`src/rtl/cpu_trace_buffer.sv`:
```
// -----------------------------------------------------------------------------
// cpu_trace_buffer
//
// Commit-trace capture buffer. Records retired instructions (PC, optional
// register writeback, timestamp) into a circular buffer that a consumer drains
// through a valid/ready handshake. Filtering keeps only commits that write a
// watched register; the full-buffer policy either drops new entries or
// discards the oldest one, and every lost entry is counted.
//
// Ports:
//   clk, rst            clock (rising edge), asynchronous active-low reset
//   en, clear           capture enable, synchronous flush
//   commit_valid/_pc    retiring instruction and its PC
//   wb_en/_addr/_data   register writeback of the retiring instruction
//   out_valid/_ready    head-entry handshake (pop = out_valid && out_ready)
//   out_pc/_has_wb/_addr/_data/_ts  head entry fields (combinational read)
//   count               occupied entries, 0..DEPTH
//   overflow            sticky: an entry was dropped or overwritten
//   dropped             lost-entry counter, saturating at 16'hFFFF
// -----------------------------------------------------------------------------
module cpu_trace_buffer #(
    parameter int          PC_W       = 32,
    parameter int          DATA_W     = 32,
    parameter int          REG_AW     = 5,
    parameter int          DEPTH      = 16,
    parameter int          TS_W       = 16,
    parameter logic [31:0] WATCH_MASK = 32'h0000_007C,
    parameter int          FILTER     = 0,
    parameter int          OVERWRITE  = 0
) (
    input  logic                     clk,
    input  logic                     rst,
    input  logic                     en,
    input  logic                     clear,
    input  logic                     commit_valid,
    input  logic [PC_W-1:0]          commit_pc,
    input  logic                     wb_en,
    input  logic [REG_AW-1:0]        wb_addr,
    input  logic [DATA_W-1:0]        wb_data,
    output logic                     out_valid,
    input  logic                     out_ready,
    output logic [PC_W-1:0]          out_pc,
    output logic                     out_has_wb,
    output logic [REG_AW-1:0]        out_addr,
    output logic [DATA_W-1:0]        out_data,
    output logic [TS_W-1:0]          out_ts,
    output logic [$clog2(DEPTH):0]   count,
    output logic                     overflow,
    output logic [15:0]              dropped
);

    localparam int AW = $clog2(DEPTH);
    localparam int CW = AW + 1;

    localparam logic [AW-1:0]   PTR_ONE  = AW'(1);
    localparam logic [CW-1:0]   CNT_ONE  = CW'(1);
    localparam logic [CW-1:0]   CNT_FULL = CW'(DEPTH);
    localparam logic [TS_W-1:0] TS_ONE   = TS_W'(1);
    localparam logic [15:0]     DROP_ONE = 16'd1;
    localparam logic [15:0]     DROP_MAX = 16'hFFFF;

    // Watch-mask lookup; register numbers beyond bit 31 of the mask never hit.
    function automatic logic watch_hit(input logic [REG_AW-1:0] addr);
        logic [REG_AW+4:0] wide;
        wide = {5'b00000, addr};
        if (wide[REG_AW+4:5] != '0) begin
            return 1'b0;
        end else begin
            return WATCH_MASK[wide[4:0]];
        end
    endfunction

    logic [PC_W-1:0]   mem_pc_r   [DEPTH];
    logic              mem_wb_r   [DEPTH];
    logic [REG_AW-1:0] mem_addr_r [DEPTH];
    logic [DATA_W-1:0] mem_data_r [DEPTH];
    logic [TS_W-1:0]   mem_ts_r   [DEPTH];

    logic [AW-1:0]   wptr_r;
    logic [AW-1:0]   rptr_r;
    logic [CW-1:0]   count_r;
    logic [TS_W-1:0] ts_r;
    logic            overflow_r;
    logic [15:0]     dropped_r;

    logic            hit_s;
    logic            push_s;
    logic            pop_s;
    logic            full_s;
    logic            write_s;
    logic            lose_s;
    logic            adv_s;
    logic [CW-1:0]   count_nxt_s;

    // Capture/consume decisions and the resulting occupancy for this cycle.
    always_comb begin
        hit_s       = 1'b0;
        push_s      = 1'b0;
        pop_s       = 1'b0;
        full_s      = 1'b0;
        write_s     = 1'b0;
        lose_s      = 1'b0;
        adv_s       = 1'b0;
        count_nxt_s = count_r;

        hit_s  = wb_en && watch_hit(wb_addr);
        push_s = en && commit_valid && ((FILTER == 0) || hit_s);
        pop_s  = (count_r != '0) && out_ready;
        full_s = (count_r == CNT_FULL);

        // A push into a full buffer without a pop loses one entry: either the
        // new one (no write) or the oldest one (write plus extra read advance).
        lose_s = push_s && full_s && !pop_s;
        if (lose_s) begin
            write_s = (OVERWRITE != 0);
            adv_s   = (OVERWRITE != 0);
        end else begin
            write_s = push_s;
            adv_s   = pop_s;
        end

        case ({write_s, adv_s})
            2'b10:   count_nxt_s = count_r + CNT_ONE;
            2'b01:   count_nxt_s = count_r - CNT_ONE;
            default: count_nxt_s = count_r;
        endcase
    end

    // Pointers, occupancy and loss accounting; clear flushes everything.
    always_ff @(posedge clk or negedge rst) begin
        if (!rst) begin
            wptr_r     <= '0;
            rptr_r     <= '0;
            count_r    <= '0;
            overflow_r <= 1'b0;
            dropped_r  <= 16'd0;
        end else if (clear) begin
            wptr_r     <= '0;
            rptr_r     <= '0;
            count_r    <= '0;
            overflow_r <= 1'b0;
            dropped_r  <= 16'd0;
        end else begin
            if (write_s) begin
                wptr_r <= wptr_r + PTR_ONE;
            end
            if (adv_s) begin
                rptr_r <= rptr_r + PTR_ONE;
            end
            count_r <= count_nxt_s;
            if (lose_s) begin
                overflow_r <= 1'b1;
                if (dropped_r != DROP_MAX) begin
                    dropped_r <= dropped_r + DROP_ONE;
                end
            end
        end
    end

    // Free-running timestamp; only reset stops it.
    always_ff @(posedge clk or negedge rst) begin
        if (!rst) begin
            ts_r <= '0;
        end else begin
            ts_r <= ts_r + TS_ONE;
        end
    end

    // Entry storage; contents are not reset, occupancy alone defines validity.
    always_ff @(posedge clk) begin
        if (!clear && write_s) begin
            mem_pc_r[wptr_r]   <= commit_pc;
            mem_wb_r[wptr_r]   <= wb_en;
            mem_addr_r[wptr_r] <= wb_en ? wb_addr : '0;
            mem_data_r[wptr_r] <= wb_en ? wb_data : '0;
            mem_ts_r[wptr_r]   <= ts_r;
        end
    end

    assign out_valid  = (count_r != '0);
    assign out_pc     = mem_pc_r[rptr_r];
    assign out_has_wb = mem_wb_r[rptr_r];
    assign out_addr   = mem_addr_r[rptr_r];
    assign out_data   = mem_data_r[rptr_r];
    assign out_ts     = mem_ts_r[rptr_r];
    assign count      = count_r;
    assign overflow   = overflow_r;
    assign dropped    = dropped_r;

endmodule

```
`config.mk`:
```
export PLATFORM = ihp-sg13g2
export DESIGN_NAME = cpu_trace_buffer
export DESIGN_NICKNAME = d
export VERILOG_FILES = /design/src/rtl/cpu_trace_buffer.sv
export SDC_FILE = /design/constraint.sdc
export NUM_CORES = 1
export LEC_CHECK = 0
export BUFFER_PORTS_ARGS = -buffer_cell sg13g2_buf_4
export CAP_MARGIN = 10
export CORE_MARGIN = 20
export CORE_UTILIZATION = 61
export CTS_CLUSTER_DIAMETER = 120
export DETAILED_ROUTE_END_ITERATION = 7
export GPL_TIMING_DRIVEN = 0
export PLACE_DENSITY = 0.82
export SLEW_MARGIN = 20
export SYNTH_ARGS = -nofsm -noshare
export SYNTH_HDL_FRONTEND = slang
export SYNTH_SLANG_ARGS = --single-unit
```
`constraint.sdc`:
```
create_clock -name clk -period 1.89 [get_ports clk]
set_input_delay 0.378 -clock clk [delete_from_list [all_inputs] [get_ports clk]]
set_output_delay 0.378 -clock clk [all_outputs]
set_load 0.02 [all_outputs]
```
Word level (Yosys, flattened, before mapping)
Memories as Yosys holds them, arrays and structs flattened.
Index checks and enable logic that the tools add are counted.
- bitwise operators: 0
- mux-type cells: 17
- reductions and logical operators: 14
- magnitude comparators: 0
- shift operators: 0
- divide/modulo/power cells: 0
- equality and inequality tests: 4
- $mul: 0
- $add $sub $neg: 6
- operators by type and width (kind ; count):
    $mux 16 ; 3
    $add 16x1->16 const B ; 2
    $mux 32 ; 1
    $mux 4 ; 4
    $ne 16x16->1 const B ; 1
    $mux 5 ; 2
    $pmux 5 s2 ; 1
    $add 4x1->4 const B ; 2
    $reduce_bool 2->1 ; 4
    $mux 1 ; 6
    $add 5x1->5 const B ; 1
    $eq 5x5->1 const B ; 1
    $logic_and 1x1->1 ; 5
    $reduce_bool 5->1 ; 1
    $sub 5x1->5 const B ; 1
    $reduce_bool 3->1 ; 1
    $eq 2x1->1 const B ; 1
    $eq 2x2->1 const B ; 1
    $logic_not 1->1 ; 2
    $reduce_and 2->1 ; 1
- output and inout port bits: 109
- memories: 5
- bits in read-only memories: 0
- register bits: 46
- bits in latches: 0
- memory bits (writable): 1376
- memories (name ; depth ; width ; rd ports ; clocked after Yosys merged registers in ; write ports ; line ; RTL):
    mem_data_r ; 16 ; 32 ; 1 ; 0 ; 1 ; 76 ; logic [DATA_W-1:0] mem_data_r [DEPTH];
    mem_pc_r ; 16 ; 32 ; 1 ; 0 ; 1 ; 73 ; logic [PC_W-1:0] mem_pc_r [DEPTH];
    mem_ts_r ; 16 ; 16 ; 1 ; 0 ; 1 ; 77 ; logic [TS_W-1:0] mem_ts_r [DEPTH];
    mem_addr_r ; 16 ; 5 ; 1 ; 0 ; 1 ; 75 ; logic [REG_AW-1:0] mem_addr_r [DEPTH];
    mem_wb_r ; 16 ; 1 ; 1 ; 0 ; 1 ; 74 ; logic mem_wb_r [DEPTH];

Longest topological paths before layout
Gate-level depths: netlist (run 1).
- depth in word-level cells: 8
- depth in mapped cells: 12
- mapped depth without buffers: 5

Worst setup path before layout (run 1)
No wires, ideal clock.
- path type: register to output
- from: register rptr_r[0]
- to: output out_ts[10]
- setup slack: 340 ps
- arrival time: 1172 ps
- required time: 1512 ps
- stages on the path, launching flop included: 9
- path through: dfrbpq_1 buf_1 buf_4 buf_4 buf_2 mux4_1 mux2_1 nand2_1 o21ai_1
- longest elaborated chain between the ends: 1
- ends and longest elaborated chain (element ; line ; RTL):
    start, declared ; 80 ; logic [AW-1:0] rptr_r;
    start signal, assigned ; 148 ; rptr_r <= rptr_r + PTR_ONE;
    $mem_v2 16x16 ; n/a ;
    end, declared ; 46 ; output logic [TS_W-1:0] out_ts,
No other way between the ends.

Worst setup path after layout (run 1)
- from: register rptr_r[0]
- to: output out_ts[2]
Same word-level chain as after synthesis.

==> results of run 1 <==
## area by class of cell
| type | instances | area (um2) |
|---|---|---|
| inverter | 12 | 67.1 |
| clock buffer | 241 | 10900 |
| buffer | 563 | 11800 |
| tie | 1376 | 9990 |
| timing repair buffer | 733 | 11900 |
| sequential | 1422 | 69700 |
| multi-input combinational | 2912 | 43800 |
| clock inverter | 1 | 7.26 |
| fill | 6247 | 41800 |
## sequential cells by signal (all words and copies together) (netlist names)
signal and cells:
count 5, dropped 16, mem_addr_r 80, mem_data_r 512, mem_pc_r 512, mem_ts_r 256, mem_wb_r 16, overflow 1
rptr_r 4, ts_r 16, wptr_r 4
## cells in the final DEF, fill, tap and decap left out
cell type / instances
nor4_1: 3
mux2_1: 819
nor3_1: 5
mux4_1: 364
and3_1: 3
nor3_2: 3
nor2b_1: 41
xnor2_1: 19
dfrbpq_2: 8
nand3_1: 31
and2_1: 8
xor2_1: 19
o21ai_1: 707
nor2b_2: 29
mux2_2: 1
nor4_2: 3
buf_8: 282
tiehi: 1376
a21oi_2: 30
buf_4: 214
nor2_1: 13
nand2b_1: 1
nor2_2: 2
buf_1: 433
buf_16: 447
inv_1: 11
a22oi_1: 2
nand2_2: 47
inv_2: 2
or2_1: 1
nand4_1: 13
or4_1: 1
dfrbpq_1: 1414
a21oi_1: 44
nand3b_1: 1
nand2_1: 702
buf_2: 161
## through the flow
stage          hold slack, ns  utilization  instances  setup slack, ns
4_1_cts                 0.101        0.776       7191           -0.478
5_1_grt                0.0981        0.791       7260           -0.679
2_1_floorplan           0.262            -       6296            0.340
3_3_place_gp            0.270        0.675       6445           -0.736
3_5_place_dp            0.275        0.691       6880            -1.92
6_report                0.219        0.791       7260           -0.484
## routing by layer
| layer | wire length [um] | vias to the layer above | track usage | share of wire |
|---|---|---|---|---|
| Metal1 | - | 22300 | - | - |
| Metal2 | 166000 | 25000 | 0.419 | 0.46 |
| Metal3 | 145000 | 3974 | 0.266 | 0.40 |
| Metal4 | 48600 | 145 | 0.0428 | 0.13 |
| Metal5 | 2280 | - | 0.00316 | 0.0063 |
## where the power goes
part	internal, mW	switching (mW)
registers	42.1	0.450
clock network	18.5	9.84
logic	10.6	6.35
total	71.2	16.6
## what timing repair did
item | 4_1_cts | 5_1_grt
endpoints found under the setup margin | 871 | 937
cloned | 0 | 0
setup buffers | 73 | 80
pin swaps | 43 | 59
resized for setup | 777 | 305
hold endpoints to repair | 0 | 0
## final timing paths
path	endpoint	slack, ns
setup / recovery	out_ts[2]	-0.48
setup reg to reg	ts_r[15]$_DFF_PN0_	-0.03
hold / removal	mem_pc_r[13][21]$_DFFE_PP_	0.22
min in group asynchronous	ts_r[9]$_DFF_PN0_	0.50
max in group asynchronous	dropped[13]$_DFFE_PN0P_	0.55
hold reg to reg	mem_data_r[10][20]$_DFFE_PP_	0.28
## logic make-up after synthesis
kind of cell | count (synthesis) | synth area share
and+or+nand+nor | 907 | 0.0566
xor gates and xnor gates | 38 | 0.00449
other | 1 | 0.0000590
muxes | 1184 | 0.234
AOI/OAI and AO/OA | 783 | 0.0578
buffers and inverters | 586 | 0.0804
DFF | 1422 | 0.567
## worst max-delay path, cell delays in order (launching register included)
cell,delay [ns]
dfrbpq_2,0.26
buf_16,0.12
buf_8,0.11
buf_8,0.11
buf_8,0.13
mux4_1,0.26
mux2_1,0.15
nand2_2,0.05
o21ai_1,0.20
buf_4,0.16
==> key figures, run 1 <==
GRT
  – Vias in the first global route: 48900
  – GRT Overall Usage: 0.178
  – First-pass GRT wire length: 465000 um
  – Global route total overflow: 0
  – Initial antenna violation count: 1
  – Largest net degree at the start of global routing: 17

Setup path
  – Worst Setup End Kind: output port
  – Worst path arrival time: 2.00 ns
  – Reg2Reg Launch Point: ts_r[2]$_DFF_PN0_
  – Worst Path Required: 1.51 ns
  – Reg2Reg Depth: 8
  – Startpoint Class: register
  – Worst Path Max Fanout: 8
  – Kind of critical path: register to output port
  – Crit path from: rptr_r[0]$_DFFE_PN0P_

Timing
  – Setup TNS: -27.49 ns
  – Max-fanout violation count: 1
  – RSZ-0062 raised after global routing: yes
  – Skew final: 0.0163 ns
  – Count of final setup violators: 87
  – Slew at the pin with the worst max-slew slack: 0.544 ns
  – Fmax: 0.421 GHz
  – Final Hold Fails: 0
  – Final worst-path cycle share: 1.26
  – Final min period: 2.37 ns
  – Final Max Tran Viols: 0
  – Worst slew margin: 0.783
  – Setup ws final: -0.484 ns

Clock network
  – Worst-path clk slew: 0.03 ns
  – Deepest clock path buffer count: 4
  – Root Buffer: buf_16
  – CTS tree: built
  – Clock Sinks: 1422
  – Clk Latency, worst-skew pair: 0.44 ns
  – CTS H-tree lvls: 5
  – Clock buffer count from CTS: 227
  – CTS Hold Bufs: 0

Min path
  – Min-delay src: commit_pc[21]
  – Hold Path Stages: 2
  – Worst Hold Class: input pin to register

Floorplanning
  – Core Area: 200000 um2
  – Die W: 489 um
  – Die area: 239000 um2
  – Initial core utilization: 0.615
  – Height of the die: 489 um
  – Cell row count: 118
  – Ports: 185
  – Tap cells: 0

Drt
  – Vias per std cell: 7.08
  – Routed WL: 361000 um
  – DRT Pass-1 Iters: 6
  – Routed Antenna Nets: 0
  – Routed len/inst: 49.7 um
  – Via Count: 51400
  – DRC violations left: 0
  – Detailed Route Iter0 Violations: 5303

Run
  – Max_cap viols: 0

Synthesis
  – Main synth FF type: dfrbpq_1
  – Synth top area share: 0.567
  – Dominant cell type by area after synthesis: dfrbpq_1
  – Syn avg cell area: 25.0 um2
  – Cells after synthesis: 4921
  – Ys Warns: 1
  – Synthesized cell area: 123000 um2
  – Top post-synthesis cells by area: dfrbpq_1, mux2_1, mux4_1, o21ai_1, nand2_1
  – Commonest cells in the netlist: dfrbpq_1, mux2_1, nand2_1, o21ai_1, mux4_1
  – Yosys reg bits: 1422
  – Yosys cell types: 33
  – Most frequent cell after synthesis: dfrbpq_1
  – Sequential-to-total area share from yosys stat: 0.567

Outcome
  – Status: finished with violations
  – Failing checks: max-fanout violations, negative setup slack

Cells and area
  – Area delta synth->final: 28.7%
  – Nets: 7323
  – Antenna fix cells: 0
  – Share of post-route cells with drive strength above 1: 0.169
  – Fin area: 158000 um2

Place
  – Post-Place Cell Area: 138000 um2
  – RePlAce Congestion: 0.486
  – Post-DP HPWL: 238000 um
  – Port bufs: 149

Pwr
  – VDD IR max: 15.7 mV
  – Leakage power: 4270 nW
  – Pwr Total: 87.9 mW
  – Power Dens Cells: 555 nW/um2
(Power assumes the default switching activity.)
==> run 2: changes to the inputs <==
--- a/config.mk
+++ b/config.mk
@@ -5,12 +5,12 @@
 export SDC_FILE = /design/constraint.sdc
 export NUM_CORES = 1
 export LEC_CHECK = 0
-export BUFFER_PORTS_ARGS = -buffer_cell sg13g2_buf_4
 export CAP_MARGIN = 10
 export CORE_MARGIN = 20
-export CORE_UTILIZATION = 61
+export CORE_UTILIZATION = 62
 export CTS_CLUSTER_DIAMETER = 120
 export DETAILED_ROUTE_END_ITERATION = 7
+export DONT_BUFFER_PORTS = 1
 export GPL_TIMING_DRIVEN = 0
 export PLACE_DENSITY = 0.82
 export SLEW_MARGIN = 20
==> run 2 against run 1 <==
  * The run still ends with max-fanout violations, negative setup slack unresolved
  * Sequential share of layout area grew 0.88 points
  * Via count shrank 2.4%
  * Hold slack lost 0.16 ns
  * Combinational power shrank 11%
  * Clock skew shrank 0.0038 ns
  * Global-route usage shrank 0.39 points
  * Die area shrank 1.5%
  * First-iteration DRC count shrank 1.4%
  * Critical endpoint is now out_has_wb
  * Largest power group unchanged
  * Highest routed layer unchanged
==> key figures, run 2 (synthesized netlist as in run 1, its figures left out) <==
Outcome
  – Status: finished with violations
  – Failing checks: max-fanout violations, negative setup slack

Timing
  – Worst slew margin: 0.770 (-0.0126)
  – RSZ-0062 raised after global routing: yes
  – Count of final setup violators: 88 (+1.1%)
  – Setup TNS: -17.40 ns (+10.09 ns)
  – Final Hold Fails: 0 (unchanged)
  – Slew at the pin with the worst max-slew slack: 0.576 ns (+0.0316 ns)
  – Max-fanout violation count: 1 (unchanged)
  – Setup ws final: -0.368 ns (+0.117 ns)
  – Fmax: 0.443 GHz (+5.2%)
  – Final worst-path cycle share: 1.19 (-0.0617)
  – Final min period: 2.26 ns (-0.117 ns)
  – Final Max Tran Viols: 0 (unchanged)
  – Skew final: 0.0125 ns (-0.00382 ns)

Clock network
  – Deepest clock path buffer count: 4 (unchanged)
  – Clk Latency, worst-skew pair: 0.43 ns (about the same)
  – Worst-path clk slew: 0.03 ns (about the same)
  – Clock buffer count from CTS: 227 (unchanged)
  – Root Buffer: buf_16
  – CTS tree: built
  – CTS H-tree lvls: 5 (unchanged)
  – Clock Sinks: 1422 (unchanged)

Setup path
  – Worst Path Required: 1.51 ns (about the same)
  – Worst path arrival time: 1.88 ns (-0.12 ns)
  – Startpoint Class: register
  – Max stage delay on crit path: 0.47 ns (+0.21 ns)
  – Worst Path Max Fanout: 5 (-3)
  – Kind of critical path: register to output port
  – Worst Setup End Kind: output port
  – Slowest-stage cell, CP: o21ai_1
  – Reg2Reg Depth: 12 (+4)
  – CP Cell Sequence: buf_8, buf_16, buf_16, buf_2, buf_2, mux4_1, nor2b_1, a21oi_1, o21ai_1

Place
  – Post-Place Cell Area: 136000 um2 (-1.6%)
  – Post-DP HPWL: 235000 um (-1.2%)
  – RePlAce Congestion: 0.496 (+2.1%)
  – Port bufs: 0 (-100%)

Floorplanning
  – Height of the die: 485 um (-0.74%)
  – Initial core utilization: 0.625 (+0.00994)
  – Cell row count: 117 (-0.85%)
  – Tap cells: 0 (unchanged)
  – Die W: 485 um (-0.74%)
  – Die area: 235000 um2 (-1.5%)
  – Core Area: 197000 um2 (-1.6%)
  – Ports: 185 (unchanged)

Cells and area
  – Fin area: 155000 um2 (-2.0%)
  – Nets: 7138 (-2.5%)
  – Highest-count cells in the layout ignoring fill and taps: dfrbpq_1, tiehi, mux2_1
  – Antenna fix cells: 0 (unchanged)
  – Filler Cell Count: 6184 (-1.0%)
  – Area delta synth->final: 26.2%
  – Share of post-route cells with drive strength above 1: 0.144 (-0.0250)
  – Commonest non-fill, non-tap cell in the layout: dfrbpq_1
  – Largest regs: mem_data_r: 512 flops, mem_pc_r: 512 flops, mem_ts_r: 256 flops

Drt
  – Routed Antenna Nets: 0 (unchanged)
  – Via Count: 50200 (-2.4%)
  – DRC violations left: 0 (unchanged)
  – Routed len/inst: 49.3 um (-0.95%)
  – Detailed Route Iter0 Violations: 5227 (-1.4%)
  – Routed WL: 349000 um (-3.5%)
  – DRT Pass-1 Iters: 7 (+1)
  – Vias per std cell: 7.09 (+0.12%)

Pwr
  – Power Dens Cells: 553 nW/um2 (-0.47%)
  – Leakage power: 4190 nW (-1.8%)
  – VDD IR max: 14.1 mV (-10%)

GRT
  – GRT Overall Usage: 0.174 (-0.00388)
  – Initial antenna violation count: 1 (unchanged)
  – Largest net degree at the start of global routing: 28 (+11)
  – Vias in the first global route: 47500 (-2.8%)
  – Global route total overflow: 0 (unchanged)
  – First-pass GRT wire length: 451000 um (-3.1%)

Min path
  – Worst Hold Class: input pin to asynchronous set/reset pin

Run
  – Max_cap viols: 0 (unchanged)
-- run 2: changes by cell type in the layout (fill, tap and decap cells not counted), sizes merged --
cell / change
buf: -188
dlygate4sd3: +3
-- run 2: per-stage QoR --
stage	total power, mW	setup slack [ns]	hold slack (ns)	cells	utilization
finish	85.7	-0.368	0.0607	7075	0.788
global route	86.9	-0.491	-0.00777	7075	0.788
CTS	83.8	-0.396	0.000839	7009	0.773
detailed placement	54.8	-1.91	0.275	6723	0.691
global placement	54.1	-0.663	0.270	6296	0.675
floorplan	51.8	0.340	0.262	6296	-
-- run 2: final timing paths --
check	slack [ns]	start	end
max in group asynchronous	0.96	rst	dropped[12]$_DFFE_PN0P_
min in group clk	0.23	commit_pc[18]	mem_pc_r[11][18]$_DFFE_PP_
min reg2reg	0.28	mem_data_r[10][26]$_DFFE_PP_	mem_data_r[10][26]$_DFFE_PP_
max	-0.37	rptr_r[2]$_DFFE_PN0P_	out_has_wb
max reg2reg	-0.01	count[0]$_DFFE_PN0P_	mem_addr_r[0][1]$_DFFE_PP_
min	0.06	rst	wptr_r[0]$_DFFE_PN0P_
-- run 2: cell type report --
class,instances,area [um2],share of cell area
timing repair buffer,546,8820,0.0569
clock inverter,1,7.26,0.0000468
tie,1376,9990,0.0644
buffer,565,11900,0.0770
clock buffer,241,10900,0.0705
sequential,1422,69700,0.449
inverter,12,67.1,0.000433
multi-input combinational,2912,43600,0.281
-- run 2: report_power, final --
part | switching, mW | internal [mW]
clock network | 9.65 | 18.5
registers | 0.449 | 42.1
logic | 5.95 | 9.02
total | 16.1 | 69.7
-- run 2: critical path, delay by kind of cell, from the launching register on --
family          cells  cell delay, ns
compound gates      2            0.53
buf+inv             5            0.46
simple gates        1            0.12
flops               1            0.18
mux                 1            0.15
-- run 2: per-layer routing --
layer / vias up / GRT usage / wire length, um
Metal5: - / 0.00184 / 3280
Metal4: 219 / 0.0343 / 45500
Metal3: 3744 / 0.264 / 140000
Metal2: 24300 / 0.415 / 159000
Metal1: 21900 / - / -
-- run 2: timing repair --
item                                   CTS  global route
gates resized for setup                690           317
pin swaps                               48            47
setup endpoints to repair              949          1003
setup buffers                           44            69
cloned                                   0             0
hold buffers                             2             1
endpoints found under the hold margin   15             1
==> run 3: changes to the inputs <==
--- a/config.mk
+++ b/config.mk
@@ -7,12 +7,12 @@
 export LEC_CHECK = 0
 export CAP_MARGIN = 10
 export CORE_MARGIN = 20
-export CORE_UTILIZATION = 62
+export CORE_UTILIZATION = 65
 export CTS_CLUSTER_DIAMETER = 120
 export DETAILED_ROUTE_END_ITERATION = 7
 export DONT_BUFFER_PORTS = 1
 export GPL_TIMING_DRIVEN = 0
-export PLACE_DENSITY = 0.82
+export PLACE_DENSITY = 0.85
 export SLEW_MARGIN = 20
 export SYNTH_ARGS = -nofsm -noshare
 export SYNTH_HDL_FRONTEND = slang
==> constraint.sdc (replaced) <==
create_clock -name clk -period 2.8 [get_ports clk]
set_input_delay 0.56 -clock clk [delete_from_list [all_inputs] [get_ports clk]]
set_output_delay 0.56 -clock clk [all_outputs]
set_load 0.02 [all_outputs]
==> run 3 against run 2 <==
  * The flow finishes with violations (max-fanout violations)
  * Hold slack gained 0.17 ns
  * Combinational power shrank 44%
  * Utilization up 0.32 points
  * Sequential power fell by 33%
  * Cell area fell by 4.5%
  * Critical path type unchanged
  * Largest cell class unchanged
==> key figures, run 3 (synthesized netlist as in run 1, its figures left out) <==
Cells and area
  – Area delta synth->final: 20.5%
  – Multi-input combinational cell area: 43400 um2 (-0.60%)
  – Nets: 7029 (-1.5%)
  – Share of post-route cells with drive strength above 1: 0.103 (-0.0412)
  – Highest-count cells in the layout ignoring fill and taps: dfrbpq_1, tiehi, mux2_1
  – Filler Cell Count: 6203 (+0.31%)
  – Post-Layout Cell Count: 6967 (-1.5%)
  – Fin area: 148000 um2 (-4.5%)
  – Final core occ: 0.791 (+0.00322)
  – Register area: 69700 um2 (about the same)
  – Largest regs: mem_data_r: 512 flops, mem_pc_r: 512 flops, mem_ts_r: 256 flops
  – Commonest non-fill, non-tap cell in the layout: dfrbpq_1

Timing
  – Setup ws final: 0.108 ns (+0.475 ns)
  – Final worst-path cycle share: 0.962
  – Slew at the pin with the worst max-slew slack: 0.603 ns (+0.0271 ns)
  – Fmax: 0.371 GHz
  – RSZ-0062 raised after global routing: yes
  – Final Hold Fails: 0 (unchanged)
  – Worst slew margin: 0.760 (-0.0108)
  – Final min period: 2.69 ns
  – Skew final: 0.0137 ns (+0.00128 ns)
  – Final Max Tran Viols: 0 (unchanged)
  – Count of final setup violators: 0 (-100%)
  – Max-fanout violation count: 1 (unchanged)
  – Min Hold Slack: 0.231 ns (+0.170 ns)

Clock network
  – Root Buffer: buf_16
  – CTS Hold Bufs: 0 (-2)
  – Deepest clock path buffer count: 4 (unchanged)
  – CTS tree: built
  – Clk Latency, worst-skew pair: 0.43 ns (about the same)
  – Clock Sinks: 1422 (unchanged)
  – CTS H-tree lvls: 5 (unchanged)
  – Worst-path clk slew: 0.02 ns (about the same)
  – Clock buffer count from CTS: 227 (unchanged)

Setup path
  – Most used cell, CP: buf_4
  – Kind of critical path: register to output port
  – Reg2Reg Launch Point: count[2]$_DFFE_PN0P_
  – CP Cell Sequence: buf_1, buf_4, buf_8, buf_4, buf_4, mux4_1, a21oi_1, o21ai_1
  – Worst path arrival time: 2.13 ns (+0.25 ns)
  – Crit path to: out_has_wb
  – Worst Path Max Fanout: 8 (+3)
  – Reg2Reg Setup Slack: 0.12 ns (+0.13 ns)
  – Reg2Reg Depth: 14 (+2)
  – Max stage delay on crit path: 0.49 ns (+0.02 ns)
  – Slowest-stage cell, CP: o21ai_1
  – Worst Setup End Kind: output port
  – RR Endpoint: mem_pc_r[8][30]$_DFFE_PP_
  – Crit path from: rptr_r[0]$_DFFE_PN0P_
  – Startpoint Class: register
  – Worst Path Required: 2.24 ns (+0.73 ns)

Outcome
  – Status: finished with violations
  – Failing checks: max-fanout violations

Pwr
  – Leakage power: 3750 nW (-11%)
  – Power Dens Cells: 378 nW/um2 (-32%)
  – VDD IR max: 9.75 mV (-31%)

GRT
  – Initial antenna violation count: 1 (unchanged)
  – GRT Overall Usage: 0.179 (+0.00437)
  – Vias in the first global route: 46700 (-1.6%)
  – Global route total overflow: 0 (unchanged)
  – Largest net degree at the start of global routing: 47 (+68%)
  – First-pass GRT wire length: 440000 um (-2.4%)

Floorplanning
  – Core Area: 187000 um2 (-4.9%)
  – Tap cells: 0 (unchanged)
  – Die W: 475 um (-2.1%)
  – Cell row count: 114 (-2.6%)
  – Initial core utilization: 0.657 (+0.0320)
  – Ports: 185 (unchanged)
  – Die area: 226000 um2 (-4.2%)
  – Height of the die: 475 um (-2.1%)

Drt
  – Routed wl Metal4: 34100 um (-25%)
  – DRT Pass-1 Iters: 5 (-2)
  – Metal3 Wirelength: 135000 um (-3.9%)
  – Routed len/inst: 46.2 um (-6.2%)
  – Routed WL: 322000 um (-7.6%)
  – DRC violations left: 0 (unchanged)
  – WL Metal2: 151000 um (-5.2%)
  – Highest metal used: Metal5
  – Routed Antenna Nets: 0 (unchanged)
  – Vias per std cell: 6.92 (-2.5%)
  – Detailed Route Iter0 Violations: 4217 (-19%)
  – Via Count: 48200 (-4.0%)

Run
  – Max_cap viols: 0 (unchanged)

Place
  – Port bufs: 0 (unchanged)
  – Post-DP HPWL: 237000 um (+0.61%)
  – RePlAce Congestion: 0.482 (-2.8%)
  – Placed insts: 6723 (unchanged)
  – DP Worst Slack: -1.09 ns (+0.820 ns)
  – Post-Place Cell Area: 136000 um2 (unchanged)

Min path
  – Worst Hold Class: input pin to asynchronous set/reset pin
## run 3: changes by cell type in the layout (fill, tap and decap cells not counted), moves of 3 or more
cell / delta
buf_1: +129
buf_16: -114
buf_8: -91
buf_2: -32
nor2b_1: +23
nor2b_2: -23
a21oi_1: +19
a21oi_2: -19
nand2_1: +16
nand2_2: -16
dfrbpq_1: +7
dfrbpq_2: -7
dlygate4sd3_1: -3
## run 3: worst min-delay path by stage
| stage | to | depth (start not counted) |
|---|---|---|
| final | dropped[2]$_DFFE_PN0P_ | 0 |
| after global routing | dropped[2]$_DFFE_PN0P_ | 0 |
| after CTS | dropped[2]$_DFFE_PN0P_ | 0 |
| after detailed placement | mem_data_r[2][1]$_DFFE_PP_ | 2 |
| after global placement | mem_data_r[5][16]$_DFFE_PP_ | 2 |
| after floorplan | mem_data_r[10][0]$_DFFE_PP_ | 2 |
## run 3: stage by stage
stage          TNS [ns]  total power [mW]
4_1_cts               0              55.6
6_report              0              56.0
5_1_grt         -0.0422              56.8
3_5_place_dp     -58.37              37.0
3_3_place_gp          0              36.5
2_1_floorplan         0              35.0
## run 3: power breakdown
group | switching (mW) | total (mW) | internal (mW)
clock network | 6.36 | 18.9 | 12.5
registers | 0.275 | 28.7 | 28.4
logic | 3.63 | 8.46 | 4.82
## run 3: critical path, delay by kind of cell (launching register included)
family	cells	cell delay, ns
AO/OA/AOI/OAI	2	0.58
flip-flops	1	0.17
multiplexers	1	0.20
buffers and inverters	5	0.75
## run 3: what timing repair did
item | 4_1_cts | 5_1_grt
gates resized for setup | 207 | 50
endpoints found under the setup margin | 86 | 101
endpoints found under the hold margin | 0 | 0
pin swaps | 16 | 11
setup buffers | 0 | 1
## run 3: cell type report
class,count,area share
Antenna cell,1,0.0000368
Buffer,573,0.0685
Clock buffer,241,0.0738
Clock inverter,1,0.0000490
Inverter,12,0.000453
Multi-Input combinational cell,2912,0.293
Sequential cell,1422,0.470
Tie cell,1376,0.0674
Timing Repair Buffer,429,0.0265
## run 3: layer usage
metal,track usage,up-vias
Metal3,0.274,2960
Metal2,0.425,23400
Metal5,0.00107,-
Metal4,0.0320,134
Metal1,-,21700
